[src/rtl/gfx_arb_pkg.sv]
// Shared definitions for the frame-buffer memory arbiter.
// Holds the arbiter state encoding, requester indices, the read/write opcode
// values and small helpers used by the arbiter and its winner picker.
package gfx_arb_pkg;

  localparam int NUM_REQ = 3;

  typedef enum logic {
    ARB_IDLE = 1'b0,
    ARB_OWN  = 1'b1
  } arb_state_t;

  typedef logic [1:0] req_idx_t;

  localparam req_idx_t REQ_DISP = 2'd0;
  localparam req_idx_t REQ_FILL = 2'd1;
  localparam req_idx_t REQ_LINE = 2'd2;

  localparam logic OP_WRITE = 1'b0;
  localparam logic OP_READ  = 1'b1;

  // One-hot grant vector for a requester index.
  function automatic logic [NUM_REQ-1:0] req_onehot(input req_idx_t idx);
    logic [NUM_REQ-1:0] v;
    v = '0;
    case (idx)
      REQ_DISP: v[0] = 1'b1;
      REQ_FILL: v[1] = 1'b1;
      REQ_LINE: v[2] = 1'b1;
      default:  v = '0;
    endcase
    return v;
  endfunction

  // Burst counter width; a counter of at least one bit even for MAX_BURST = 1.
  function automatic int cnt_width(input int max_burst);
    return (max_burst > 1) ? $clog2(max_burst) : 1;
  endfunction

endpackage

[src/rtl/arb_winner_pick.sv]
// Combinational winner selection for the frame-buffer arbiter.
// Ports:
//   rts       - ready-to-send from the three requesters
//   last_draw - drawing requester (1 or 2) that won the previous drawing grant
//   winner    - index of the requester that gets the next grant
//   valid     - at least one requester is asking
// Display (0) always wins; the two drawing engines alternate when both ask.
module arb_winner_pick
  import gfx_arb_pkg::*;
(
  input  logic [NUM_REQ-1:0] rts,
  input  req_idx_t           last_draw,
  output req_idx_t           winner,
  output logic               valid
);

  req_idx_t other_draw;

  assign other_draw = (last_draw == REQ_FILL) ? REQ_LINE : REQ_FILL;
  assign valid      = |rts;

  always_comb begin
    winner = REQ_DISP;
    if (rts[REQ_DISP]) begin
      winner = REQ_DISP;
    end else if (rts[REQ_FILL] && rts[REQ_LINE]) begin
      winner = other_draw;
    end else if (rts[REQ_FILL]) begin
      winner = REQ_FILL;
    end else if (rts[REQ_LINE]) begin
      winner = REQ_LINE;
    end
  end

endmodule

[src/rtl/fb_mem_arbiter.sv]
// Frame-buffer memory arbiter.
// Shares one frame-buffer RAM port between display refresh (requester 0,
// fixed top priority) and the fill-rect / line drawing engines (requesters
// 1 and 2, round-robin), using the rts/rtr/xfc handshake.
// Ports:
//   clk, rst            - clock, synchronous active-high reset
//   req_rts / req_rtr   - per-requester ready-to-send / grant
//   req_op              - per-requester 0 = write, 1 = read
//   req_wben            - 4 byte enables per requester
//   req_addr / req_data - packed per-requester address and write data
//   req_rdata           - shared read data (pass-through of mem_rdata)
//   req_rd_vld          - one-cycle pulse marking req_rdata for requester n
//   mem_*               - frame-buffer RAM port; mem_rdata valid 1 cycle after a read
//
// state    | meaning
// ARB_IDLE | no grant; picks a winner from req_rts for the next cycle
// ARB_OWN  | owner holds the port; transfers on every cycle its rts is set
module fb_mem_arbiter
  import gfx_arb_pkg::*;
#(
  parameter int ADDR_W    = 16,
  parameter int DATA_W    = 32,
  parameter int MAX_BURST = 16
) (
  input  logic                        clk,
  input  logic                        rst,
  input  logic [NUM_REQ-1:0]          req_rts,
  output logic [NUM_REQ-1:0]          req_rtr,
  input  logic [NUM_REQ-1:0]          req_op,
  input  logic [4*NUM_REQ-1:0]        req_wben,
  input  logic [ADDR_W*NUM_REQ-1:0]   req_addr,
  input  logic [DATA_W*NUM_REQ-1:0]   req_data,
  output logic [DATA_W-1:0]           req_rdata,
  output logic [NUM_REQ-1:0]          req_rd_vld,
  output logic                        mem_en,
  output logic [3:0]                  mem_we,
  output logic [ADDR_W-1:0]           mem_addr,
  output logic [DATA_W-1:0]           mem_wdata,
  input  logic [DATA_W-1:0]           mem_rdata
);

  localparam int             CNT_W    = cnt_width(MAX_BURST);
  localparam logic [CNT_W-1:0] CNT_LAST = CNT_W'(MAX_BURST - 1);

  arb_state_t         state;
  req_idx_t           owner;
  req_idx_t           last_draw;
  logic [CNT_W-1:0]   burst_cnt;
  logic [NUM_REQ-1:0] rd_pend;

  req_idx_t           pick_idx;
  logic               pick_vld;

  logic               own_rts;
  logic               own_op;
  logic [3:0]         own_wben;
  logic [ADDR_W-1:0]  own_addr;
  logic [DATA_W-1:0]  own_data;

  logic               active;
  logic               xfc;
  logic               release_now;

  arb_winner_pick u_pick (
    .rts       (req_rts),
    .last_draw (last_draw),
    .winner    (pick_idx),
    .valid     (pick_vld)
  );

  // Owner's request lanes.
  always_comb begin
    own_rts  = 1'b0;
    own_op   = OP_WRITE;
    own_wben = '0;
    own_addr = '0;
    own_data = '0;
    case (owner)
      REQ_DISP: begin
        own_rts  = req_rts[0];
        own_op   = req_op[0];
        own_wben = req_wben[3:0];
        own_addr = req_addr[0*ADDR_W +: ADDR_W];
        own_data = req_data[0*DATA_W +: DATA_W];
      end
      REQ_FILL: begin
        own_rts  = req_rts[1];
        own_op   = req_op[1];
        own_wben = req_wben[7:4];
        own_addr = req_addr[1*ADDR_W +: ADDR_W];
        own_data = req_data[1*DATA_W +: DATA_W];
      end
      REQ_LINE: begin
        own_rts  = req_rts[2];
        own_op   = req_op[2];
        own_wben = req_wben[11:8];
        own_addr = req_addr[2*ADDR_W +: ADDR_W];
        own_data = req_data[2*DATA_W +: DATA_W];
      end
      default: begin
        own_rts  = 1'b0;
      end
    endcase
  end

  // Outputs are held quiet while rst is high so a reset mid-burst never
  // leaks a strobe or grant in the reset cycle.
  assign active = (state == ARB_OWN) && !rst;
  assign xfc    = active && own_rts;

  assign req_rtr   = active ? req_onehot(owner) : '0;
  assign mem_en    = xfc;
  assign mem_we    = (xfc && (own_op == OP_WRITE)) ? own_wben : 4'h0;
  assign mem_addr  = xfc ? own_addr : '0;
  assign mem_wdata = xfc ? own_data : '0;

  assign req_rd_vld = rd_pend;
  assign req_rdata  = mem_rdata;

  // Display preemption releases even when the drawing owner transfers this
  // cycle; that transfer still completes because xfc is combinational.
  assign release_now = !own_rts
                    || (xfc && (burst_cnt == CNT_LAST))
                    || ((owner != REQ_DISP) && req_rts[REQ_DISP]);

  always_ff @(posedge clk) begin
    if (rst) begin
      state     <= ARB_IDLE;
      owner     <= REQ_DISP;
      last_draw <= REQ_LINE;
      burst_cnt <= '0;
      rd_pend   <= '0;
    end else begin
      rd_pend <= (xfc && (own_op == OP_READ)) ? req_onehot(owner) : '0;
      case (state)
        ARB_IDLE: begin
          if (pick_vld) begin
            state     <= ARB_OWN;
            owner     <= pick_idx;
            burst_cnt <= '0;
            if (pick_idx != REQ_DISP) begin
              last_draw <= pick_idx;
            end
          end
        end
        ARB_OWN: begin
          if (xfc) begin
            burst_cnt <= burst_cnt + 1'b1;
          end
          if (release_now) begin
            state <= ARB_IDLE;
          end
        end
        default: begin
          state <= ARB_IDLE;
        end
      endcase
    end
  end

endmodule

[config.mk]
export PLATFORM = ihp-sg13g2
export DESIGN_NAME = fb_mem_arbiter
export DESIGN_NICKNAME = d
export VERILOG_FILES = /design/src/rtl/gfx_arb_pkg.sv /design/src/rtl/arb_winner_pick.sv /design/src/rtl/fb_mem_arbiter.sv
export SDC_FILE = /design/constraint.sdc
export NUM_CORES = 1
export LEC_CHECK = 0
export BUFFER_PORTS_ARGS = -buffer_cell sg13g2_buf_2
export CORE_UTILIZATION = 39
export DETAILED_ROUTE_END_ITERATION = 10
export GPL_TIMING_DRIVEN = 0
export HOLD_SLACK_MARGIN = 0.1
export MAX_ROUTING_LAYER = Metal4
export PLACE_DENSITY = 0.89
export SLEW_MARGIN = 20
export SYNTH_ARGS = -nofsm -noshare
export SYNTH_HDL_FRONTEND = slang
export SYNTH_SLANG_ARGS = --single-unit
[constraint.sdc]
create_clock -name clk -period 3.3 [get_ports clk]
set_input_delay 0.66 -clock clk [delete_from_list [all_inputs] [get_ports clk]]
set_output_delay 0.66 -clock clk [all_outputs]
set_load 0.02 [all_outputs]
[ihp-sg13g2_excerpts/config.mk]
# From ihp-sg13g2/config.mk (excerpt)
# The design's config.mk overrides what is set with ?=.
export DONT_USE_CELLS += \
sg13g2_lgcp_1 \
sg13g2_sighold \
sg13g2_slgcp_1 \
sg13g2_dfrbp_2
export IO_PLACER_V ?= Metal2
export IO_PLACER_H ?= Metal3
export CORE_MARGIN ?= 17.5
export PLACE_DENSITY ?= 0.65
export MIN_ROUTING_LAYER    ?= Metal2
export MAX_ROUTING_LAYER    ?= Metal5
[ihp-sg13g2_excerpts/tech.lef]
# From ihp-sg13g2/lef/sg13g2_tech.lef (excerpt)
LAYER Metal1
  TYPE ROUTING ;
  DIRECTION HORIZONTAL ;
  PITCH 0.42 ;
  WIDTH 0.16 ;
END Metal1
LAYER Metal2
  TYPE ROUTING ;
  DIRECTION VERTICAL ;
  PITCH 0.48 ;
  WIDTH 0.20 ;
END Metal2
LAYER Metal3
  TYPE ROUTING ;
  DIRECTION HORIZONTAL ;
  PITCH 0.42 ;
  WIDTH 0.20 ;
END Metal3
LAYER Metal4
  TYPE ROUTING ;
  DIRECTION VERTICAL ;
  PITCH 0.48 ;
  WIDTH 0.20 ;
END Metal4
LAYER Metal5
  TYPE ROUTING ;
  DIRECTION HORIZONTAL ;
  PITCH 0.42 ;
  WIDTH 0.20 ;
END Metal5
# From ihp-sg13g2/lef/sg13g2_stdcell.lef (excerpt)
SITE CoreSite
  CLASS CORE ;
  SIZE 0.48 BY 3.78 ;
END CoreSite
[ihp-sg13g2_excerpts/setRC.tcl]
# From ihp-sg13g2/setRC.tcl (excerpt)
# kohm/um and pF/um, for estimates until the routed wires are extracted.
set_layer_rc -layer Metal2 -resistance 2.53519E-03 -capacitance 1.69121E-04
set_layer_rc -layer Metal3 -resistance 1.54329E-03 -capacitance 1.82832E-04
set_layer_rc -layer Metal4 -resistance 6.31424E-04 -capacitance 1.66454E-04
set_layer_rc -layer Metal5 -resistance 6.84051E-04 -capacitance 8.57431E-05
set_wire_rc -signal -resistance 2.07259E-03 -capacitance 1.73072E-04
set_wire_rc -clock -resistance 2.48603E-03 -capacitance 1.44812E-04
[ihp-sg13g2_excerpts/cells.lib]
/* Parts of the Liberty data used for synthesis and timing (excerpt, values as in the source). It
   holds, for a selection of cell families, the type with the most instances after synthesis of run
   1. It also covers part of the worst setup path after layout of run 1. Some of that path's arcs
   have their delay table, with only the index points near the path's slews and loads. Other cells,
   attributes and tables are omitted. */
/* ihp-sg13g2/lib/sg13g2_stdcell_typ_1p20V_25C.lib */
library (sg13g2_stdcell_typ_1p20V_25C) {
  delay_model : table_lookup;
  capacitive_load_unit (1,pf);
  leakage_power_unit : "1pW";
  time_unit : "1ns";
  voltage_unit : "1V";
  nom_temperature : 25;
  nom_voltage : 1.2;
  operating_conditions (sg13g2_stdcell_typ_1p20V_25C) {
    process : 1;
    temperature : 25;
    voltage : 1.2;
  }
  lu_table_template (TIMING_DELAY_7x7ds1) {
    variable_1 : input_net_transition;
    variable_2 : total_output_net_capacitance;
  }
  cell (sg13g2_a22oi_1) {
    area : 10.8486;
    cell_leakage_power : 138.865;
    pin (Y) {
      direction : "output";
      function : "!((A1*A2)+(B1*B2))";
      max_capacitance : 0.3;
    }
    pin (A1) {
      direction : "input";
      capacitance : 0.00310361;
    }
    pin (A2) {
      direction : "input";
      capacitance : 0.00309569;
    }
    pin (B1) {
      direction : "input";
      capacitance : 0.00303787;
    }
    pin (B2) {
      direction : "input";
      capacitance : 0.00301539;
    }
  }
  cell (sg13g2_buf_1) {
    area : 7.2576;
    cell_leakage_power : 110.317;
    pin (X) {
      direction : "output";
      function : "A";
      max_capacitance : 0.3;
    }
    pin (A) {
      direction : "input";
      capacitance : 0.00226339;
    }
  }
  cell (sg13g2_buf_8) {
    area : 23.5872;
    pin (X) {
      direction : "output";
      function : "A";
      max_capacitance : 2.4;
      timing () {
        related_pin : "A";
        timing_sense : positive_unate;
        timing_type : combinational;
        cell_rise (TIMING_DELAY_7x7ds1) {
          index_1 ("0.174, 0.3294");
          index_2 ("0.001, 0.1872, 0.312");
          values ( \
            "0.118276, 0.194256, 0.23788", \
            "0.153844, 0.234287, 0.277558" \
          );
        }
      }
    }
    pin (A) {
      direction : "input";
      capacitance : 0.00856578;
    }
  }
  cell (sg13g2_mux2_1) {
    area : 18.144;
    cell_leakage_power : 246.339;
    pin (X) {
      direction : "output";
      function : "(!S*A0)+(S*A1)";
      max_capacitance : 0.3;
    }
    pin (A0) {
      direction : "input";
      capacitance : 0.00278055;
    }
    pin (A1) {
      direction : "input";
      capacitance : 0.00288461;
    }
    pin (S) {
      direction : "input";
      capacitance : 0.00505031;
    }
  }
  cell (sg13g2_mux2_2) {
    area : 19.9584;
    pin (X) {
      direction : "output";
      function : "(!S*A0)+(S*A1)";
      max_capacitance : 0.6;
      timing () {
        related_pin : "A0";
        timing_sense : positive_unate;
        timing_type : combinational;
        cell_fall (TIMING_DELAY_7x7ds1) {
          index_1 ("0.0186, 0.0966");
          index_2 ("0.001, 0.0468, 0.078");
          values ( \
            "0.117344, 0.205617, 0.244768", \
            "0.150593, 0.239095, 0.278648" \
          );
        }
      }
    }
    pin (A0) {
      direction : "input";
      capacitance : 0.00277208;
    }
    pin (A1) {
      direction : "input";
      capacitance : 0.00287527;
    }
    pin (S) {
      direction : "input";
      capacitance : 0.00504218;
    }
  }
  cell (sg13g2_nand2_2) {
    area : 10.8864;
    pin (Y) {
      direction : "output";
      function : "!(A*B)";
      max_capacitance : 0.6;
      timing () {
        related_pin : "B";
        timing_sense : negative_unate;
        timing_type : combinational;
        cell_rise (TIMING_DELAY_7x7ds1) {
          index_1 ("0.0186, 0.0966, 0.174");
          index_2 ("0.001, 0.0468");
          values ( \
            "0.0246127, 0.0903247", \
            "0.0487727, 0.133504", \
            "0.0611994, 0.168046" \
          );
        }
      }
    }
    pin (A) {
      direction : "input";
      capacitance : 0.00559162;
    }
    pin (B) {
      direction : "input";
      capacitance : 0.00571313;
    }
  }
  cell (sg13g2_nor2_1) {
    area : 7.2576;
    cell_leakage_power : 82.9235;
    pin (Y) {
      direction : "output";
      function : "!(A+B)";
      max_capacitance : 0.3;
      timing () {
        related_pin : "A";
        timing_sense : negative_unate;
        timing_type : combinational;
        cell_fall (TIMING_DELAY_7x7ds1) {
          index_1 ("0.0186, 0.0966, 0.174");
          index_2 ("0.001, 0.0234");
          values ( \
            "0.025147, 0.0766595", \
            "0.0514367, 0.123247", \
            "0.0665129, 0.158645" \
          );
        }
      }
    }
    pin (A) {
      direction : "input";
      capacitance : 0.00304068;
    }
    pin (B) {
      direction : "input";
      capacitance : 0.00291906;
    }
  }
}
# ---- Cells and area after synthesis of run 1, for the excerpt's cell types
# cell_type n area_um2
set synth_cell_usage {}
lappend synth_cell_usage {nor2_1 55 399.2}
lappend synth_cell_usage {mux2_1 54 979.8}
lappend synth_cell_usage {a22oi_1 54 585.8}
lappend synth_cell_usage {buf_1 48 348.4}
lappend synth_cell_usage {buf_8 2 47.2}
lappend synth_cell_usage {mux2_2 1 20.0}
lappend synth_cell_usage {nand2_2 1 10.9}
lappend synth_cell_usage {{other types (19)} 79 1202.9}
lappend synth_cell_usage {total 294 3594.1}

# ---- Worst setup path after layout of run 1, arc by arc
# Loads are pin plus wire capacitance. Wire resistance can move a delay away from a plain table lookup.
dict set report layout_launch {
  path_type {input to output}
  input_arrival_ns 0.6600
}
# cell_type arc edges wire_delay_in_ns input_slew_ns fanout load_pF arc_delay_ns
set layout_arcs {}
lappend layout_arcs {buf_2 {A to X} {fall to fall} 0.0001 0.0001 5 0.0198 0.0775}
lappend layout_arcs {mux2_1 {A1 to X} {fall to fall} 0.0003 0.0417 2 0.0085 0.1315}
lappend layout_arcs {mux2_2 {A0 to X} {fall to fall} 0.0001 0.0495 5 0.0268 0.1802}
lappend layout_arcs {nand2_2 {B to Y} {fall to rise} 0.0004 0.0725 4 0.0182 0.0709}
lappend layout_arcs {buf_4 {A to X} {rise to rise} 0.0001 0.0611 3 0.0142 0.1044}
lappend layout_arcs {buf_1 {A to X} {rise to rise} 0.0000 0.0326 8 0.0464 0.1852}
lappend layout_arcs {buf_8 {A to X} {rise to rise} 0.0003 0.1939 3 0.0146 0.1284}
lappend layout_arcs {buf_1 {A to X} {rise to rise} 0.0001 0.0293 8 0.0366 0.1566}
lappend layout_arcs {nor2_1 {A to Y} {rise to fall} 0.0002 0.1543 1 0.0072 0.0869}
lappend layout_arcs {buf_2 {A to X} {fall to fall} 0.0001 0.0563 1 0.0294 0.1166}
dict set report layout_path_end {
  arrival_ns 1.9005
  required_time_ns 2.6400
  setup_slack_ns 0.7395
}

==> results.txt, run 1 <==
In the global route stage, overall resource usage came out at 17.4%. The minimum clock period after layout came out at between 2 and 3 ns. Counting every instance in the synthesized netlist gives approximately 290. The flow ran to the end, and the final reports show no timing, DRC or antenna violations. The data required time of the worst path is 2.64 ns. In this run, the clock network consumes about an eighth of the power.

The footprint of the multi-input gates is 2500 µm². The flop-to-flop setup slack is roughly 1.9 ns. The number of gates resized after CTS was 0. The die boundary height is between 100 and 150 µm.

For this run, design rule violations remaining after detail routing come to 0. The critical path starts at req_rts[1]. The per-cell via count in the routed design is around 5.6.

Setup violations remaining at the end of the flow were counted as 0. The worst setup path is launched from a primary input. The combinational group share of total power is 48.9%. The flow inserted 0 tap cells.

The number of antenna cells inserted is 0. The final hold violation count is 0. The initial core utilization is 39.8%. The total setup buffers inserted after CTS is 0. The internal power summed over all cells came out at ~370 µW. Across all layers, the routed design uses about 3,300 vias. The Metal3 wirelength from detailed routing came out at approximately 7500 µm. The post-synthesis instance area came out at approximately 3600 µm². The horizontal die dimension came out at 131 µm. The post-detailed-routing wire length is 16,900 µm. The switching power of the nets is 151 µW. In this run, the number of DRC markers left after iteration 0 of detailed routing was roughly 230. The source of the worst register-to-register timing path is owner[0].

By count the netlist is led by nor2_1 (55), a22oi_1 (54), mux2_1 (54). Entering global routing, the biggest net connects 9 pins. In this run the number of H-tree levels came out at 1. The number of max-capacitance violations reported is 0. Setup repair after global routing left no endpoint under its margin. The count of synthesis-stage warnings from yosys came out at 1. The port buffer count came out at between 200 and 300.

The insertion delay of the later-clocked pin in the worst-skew pair came out at around 0.17 ns. The kind of end point of the critical path is an output pin. The portion of the post-synthesis area used by sequential elements is 16.4%. The leftover overflow at the end of global routing came out at 0. The arrival time at the worst endpoint is roughly 1.9 ns. Adding up every negative setup slack in the final design gives 0 ns. The floorplan step defined a die boundary enclosing about 17,000 µm².

In this run the worst path has a maximum fanout of 8. The number of iterations in the first detailed-routing pass came out at 4. Summing all flip-flop and latch instances after layout gives approximately 600 µm².

The post-synthesis sequential element count is 12. The number of max-fanout violations in the final report was 0. The min-delay analysis places its worst path in the category flop to flop. The largest total area in the synthesized netlist belongs to mux2_1. The top-level I/O count came out at about 290.

The tree is rooted in a buf_4. Of the available clock period, the critical path in the final layout requires between 70 and 80%. The maximum resistive drop on vdd came out at about 1.2 mV. The TritonCTS clock tree is done. The filler cell count in the final layout is 492.

Dividing the detail-routed wire length by the instance count gives around 29 µm. The relative max-transition margin came out at 90.3%. The number of nets still failing antenna checks after routing came out at 0.

For the pin with the worst max-slew slack, the measured transition is approximately 0.24 ns. The worst setup path is of the primary input to output pin kind. The max-slew violation total from the final report came out at 0.

The growth of design area from synthesis to finish came out at 72.6%. The amount of wire on Metal4 after detailed routing came out at around 900 µm. The number of core rows came out at 25. The number of instances in the placed design is between 500 and 600. The layout cell share with drive strength beyond 1 is a little under half. In this run the most critical hold path is launched from last_draw[0]. The fmax is a little under 0.4 GHz. The core area came out at ~9000 µm². By area the synthesized netlist is led by mux2_1 (27%), dfrbpq_1 (16%), a22oi_1 (16%). The part of the power in registers is 39.0%. The count of hold-fix buffers inserted at cts is 0.

The wire length of the first global-routing pass is around 24,000 µm. The post-DP HPWL came out at around 15,000 µm. For this design the ratio of total power to cell area is 84.4 nW/µm². The clock input transition at the sequential cells of the worst setup and hold paths is around 0.04 ns.

The number of global-route vias before repair is roughly 3,100. The setup clock skew after layout came out at roughly 0.0017 ns. In this run the biggest area consumer among cell types represents about 27% of the synthesized area. nor2_1 is the most common cell in the netlist. Net switching is around 29% of the power. The initial antenna violation count came out at 0.

The number of different library cells in the post-synthesis netlist is 26. The wire length the detailed router placed on Metal2 is 8510 µm. Routability-driven placement finished with a final weighted congestion of between 0.7 and 0.8. The final cell count without fillers came out at 587.

For this design the static power due to leakage is 0.218 µW. Each instance of the synthesized netlist takes up on average 12.2 µm². After the last flow step, the layout net total stands at a little under 800. The most common flop cell mapped by yosys is dfrbpq_1. The number of buffers added by the clock tree synthesis step is 3. The clock tree buffer depth is 2. The number of clock sinks is 12.
-- metal layers --
metal	GRT usage, %	vias up	share of wire, %
Metal3	19.2	159	44
Metal2	32.2	1508	50
Metal4	0.303	0	5.3
Metal1	-	1617	-
Metal5	-	-	0
-- cells by family (layout without fill, tap and decap cells) --
logic type	Yosys count	after routing	share of synthesized area [%]
and+or+nand+nor	92	92	21.1
buffers and inverters	63	345	13.9
muxes	55	55	27.8
other	1	12	0.202
DFF	12	12	16.4
AOI/OAI and AO/OA	71	71	20.6
-- stage by stage --
stage	total power, µW	worst slack [ns]	util, %	area [µm²]	hold WS (ns)
floorplan	338	1.34	-	3680	0.296
global placement	444	1.13	66.3	5980	0.314
detailed placement	460	0.725	68.3	6160	0.334
CTS	523	0.727	68.7	6210	0.346
global route	549	0.630	68.7	6210	0.368
finish	524	0.740	68.7	6210	0.344
-- layout by cell type, fill, tap and decap left out --
cell | netlist | routed
o21ai_1 | 6 | 6
buf_1 | 48 | 73
mux2_1 | 54 | 54
nand3_1 | 7 | 7
nor2_1 | 55 | 55
or2_1 | 1 | 1
nand4_1 | 3 | 3
buf_4 | 1 | 4
mux2_2 | 1 | 1
nand3b_1 | 2 | 2
inv_1 | 5 | 5
dfrbpq_1 | 12 | 12
a22oi_1 | 54 | 54
nand2_2 | 1 | 1
buf_2 | 7 | 261
nand2b_1 | 4 | 4
buf_8 | 2 | 2
a21oi_1 | 11 | 11
and2_1 | 3 | 3
or3_1 | 1 | 1
nor2b_1 | 2 | 2
nor3_1 | 2 | 2
nand2_1 | 7 | 7
tiehi | 1 | 12
and3_1 | 2 | 2
or4_1 | 2 | 2
-- critical path, stage by stage --
cell and delay, ns:
buf_2 0.08, mux2_1 0.13, mux2_2 0.18, nand2_2 0.07, buf_4 0.10, buf_1 0.19, buf_8 0.13, buf_1 0.16
nor2_1 0.09, buf_2 0.12
-- layout make-up --
class | instances | share of cell area, %
flip-flops and latches | 12 | 9.47
inverters | 5 | 0.439
repair buffers | 279 | 40.1
multi-input cells | 218 | 40.3
tie cells | 12 | 1.40
plain buffers | 58 | 7.63
clock buffers | 3 | 0.702
-- registers in the layout, indices dropped and copies added (netlist names) --
signal / cells
last_draw: 2
owner: 2
burst_cnt: 4
state: 1
req_rd_vld: 3
-- power by group through the flow --
stage	Sequential, µW	Combinational (µW)	Clock [µW]
floorplan	206	131	0
global placement	206	238	0
detailed placement	207	253	0
CTS	204	254	65.0
global route	204	274	71.0
finish	204	256	63.1
-- path summary, 6_finish.rpt --
path,endpoint,depth (start not counted)
hold reg to reg,last_draw[0],2
setup / recovery,mem_wdata[28],10
hold / removal,last_draw[0],2
setup reg to reg,state,8
Power figures use the tool's default switching activity.
==> inputs of run 2 (changes only) <==
--- a/config.mk
+++ b/config.mk
@@ -6,12 +6,12 @@
 export NUM_CORES = 1
 export LEC_CHECK = 0
 export BUFFER_PORTS_ARGS = -buffer_cell sg13g2_buf_2
-export CORE_UTILIZATION = 39
+export CORE_UTILIZATION = 36
 export DETAILED_ROUTE_END_ITERATION = 10
 export GPL_TIMING_DRIVEN = 0
 export HOLD_SLACK_MARGIN = 0.1
 export MAX_ROUTING_LAYER = Metal4
-export PLACE_DENSITY = 0.89
+export PLACE_DENSITY = 0.83
 export SLEW_MARGIN = 20
 export SYNTH_ARGS = -nofsm -noshare
 export SYNTH_HDL_FRONTEND = slang
==> constraint.sdc (replaced) <==
create_clock -name clk -period 2.5 [get_ports clk]
set_input_delay 0.5 -clock clk [delete_from_list [all_inputs] [get_ports clk]]
set_output_delay 0.5 -clock clk [all_outputs]
set_load 0.02 [all_outputs]
==> results.txt, run 2 (synthesis results as in run 1) <==
STA classifies the critical path startpoint as a flop. The number of clock sinks came out at 12. The total negative slack for setup checks is 0 ns.

The pin slew with the least headroom to its limit came out at about 0.24 ns. The power density over the cells came out at roughly 110 nW/µm². Dividing the detail-routed wire length by the instance count gives 29.6 µm.

The kind of end point of the critical path is an output pin. The die covers between 15,000 and 20,000 µm². The class of the most critical setup path is flop to output pin. The post-detailed-routing wire length is ~17,000 µm. The run finished with clean final reports. The top-level I/O count is roughly 290. The wire length of the first global-routing pass came out at around 24,000 µm.

In the layout the commonest cells are buf_2 (261), buf_1 (73), nor2_1 (55). The overall power after layout is ~690 µW. Leaving out fill and tap cells, the most frequent cell in the layout is buf_2.

The leftover overflow at the end of global routing came out at 0. The Metal3 wirelength from detailed routing is roughly 8100 µm. Based on the critical path, the design can be clocked at up to 0.432 GHz. The net total in the final layout came out at 785. TritonCTS built the clock tree. In the final layout, the share of cells above drive strength 1 is approximately 46%. The flip-flop count of the largest register after layout came out at 4.

The overall fraction of global-route tracks in use came out at roughly 17%. The highest net fanout along the worst path came out at 8. The number of max-fanout violations in the final report came out at 0. The number of levels the H-tree was split into is 1. The final setup violation count is 0. The die boundary height is about 130 µm. Counting along the longest clock path gives a buffer depth of 2.

The max-slew violation total from the final report came out at 0. For this design the static power due to leakage is between 0.2 and 0.3 µW. The count of hold-fix buffers inserted at cts came out at 0. Setup repair after global routing left no endpoint under its margin.

The arrival time at the worst endpoint is around 1.8 ns. After floorplanning, the core was sized to cover between 9000 and 10,000 µm². The per-cell via count in the routed design is 5.54. The maximum number of pins on one net before global-route repair is 9. The initial core utilization came out at ~37%. The growth of design area from synthesis to finish came out at 72.6%. The maximum resistive drop on vdd came out at 1.81 mV.

Once detail routing completed, the nets flagged for antenna violations numbered 0. The total setup buffers inserted after CTS came out at 0. In the routed design, unresolved DRC markers number 0. Routability-driven placement finished with a final weighted congestion of 0.781.

The final hold violation count was 0. The number of max-capacitance violations reported is 0. 0 antenna diodes ended up in the layout.

The insertion delay of the later-clocked pin in the worst-skew pair is 0.17 ns. Clock tree synthesis inserted a total of 3 buffers. The data required time of the worst path is ~2.0 ns.

The wire length the detailed router placed on Metal2 came out at 8710 µm. The detailed router used layers up to and including Metal4. The detailed router's first-iteration violation count is 202. The post-DP HPWL came out at 15,800 µm. The total vias in the final route is between 3,000 and 4,000. The number of core rows came out at 26. The tightest min-delay check is of the flop to flop type. More flip-flops sit in one register than any other, and that register is burst_cnt.

The die is 135 µm wide. The number of iterations in the first detailed-routing pass is 4. The port buffer count is about 250. The clock input transition at the sequential cells of the worst setup and hold paths is about 0.040 ns. The relative max-transition margin came out at just over 90%.

Once the clock tree was built, the resizer swapped 0 gates to a different size. The setup clock skew after layout came out at between 0.004 and 0.005 ns. After layout, the worst path uses ~93% of the clock period. The inserted tap cell count came out at 0. CTS placed an instance of buf_4 at the clock tree root. The routed design uses slightly above 600 µm of Metal4 wire. The initial antenna violation count came to 0. The routed design could run at a clock period as short as 2.31 ns. On the final layout, the worst hold slack is between 0.3 and 0.4 ns. The number of global-route vias before repair is around 3,200.
[run 2: path summary, 6_finish.rpt]
check / from / end / slack [ns] / cells past startpoint
max: state / mem_wdata[22] / 0.19 / 10
min: last_draw[0] / last_draw[0] / 0.34 / 2
max reg2reg: owner[0] / state / 1.15 / 8
min reg2reg: last_draw[0] / last_draw[0] / 0.34 / 2
[run 2: through the flow]
stage,instances,setup WS [ns],util [%],instance area [µm²]
CTS,587,0.206,63.5,6210
global placement,559,0.627,61.2,5980
floorplan,305,0.863,-,3680
global route,587,0.0429,63.5,6210
finish,587,0.187,63.5,6210
detailed placement,584,0.263,63.1,6160
[run 2: per-layer routing]
| metal | track usage, % | vias to the layer above |
|---|---|---|
| Metal5 | - | - |
| Metal4 | 0 | 0 |
| Metal3 | 19.3 | 115 |
| Metal2 | 30.5 | 1515 |
| Metal1 | - | 1624 |
[run 2: layout make-up]
type | instances | area [µm²]
Inverter | 5 | 27.2
Sequential cell | 12 | 588
Tie cell | 12 | 87.1
Clock buffer | 3 | 43.5
Multi-Input combinational cell | 218 | 2500
Timing Repair Buffer | 279 | 2490
Fill cell | 541 | 3560
Buffer | 58 | 474
[run 2: report_power, final]
part,total [µW],switching (µW),internal (µW)
Combinational,337,156,181
Sequential,270,4.31,266
Clock,82.1,37.8,44.1
[run 2: critical path, cell delays in order, from the launching register on]
cell	delay (ns)
dfrbpq_1	0.25
inv_1	0.08
buf_1	0.16
nor2_1	0.22
nand2_2	0.15
buf_4	0.12
buf_1	0.17
buf_8	0.12
buf_1	0.14
nor2_1	0.11
buf_2	0.13
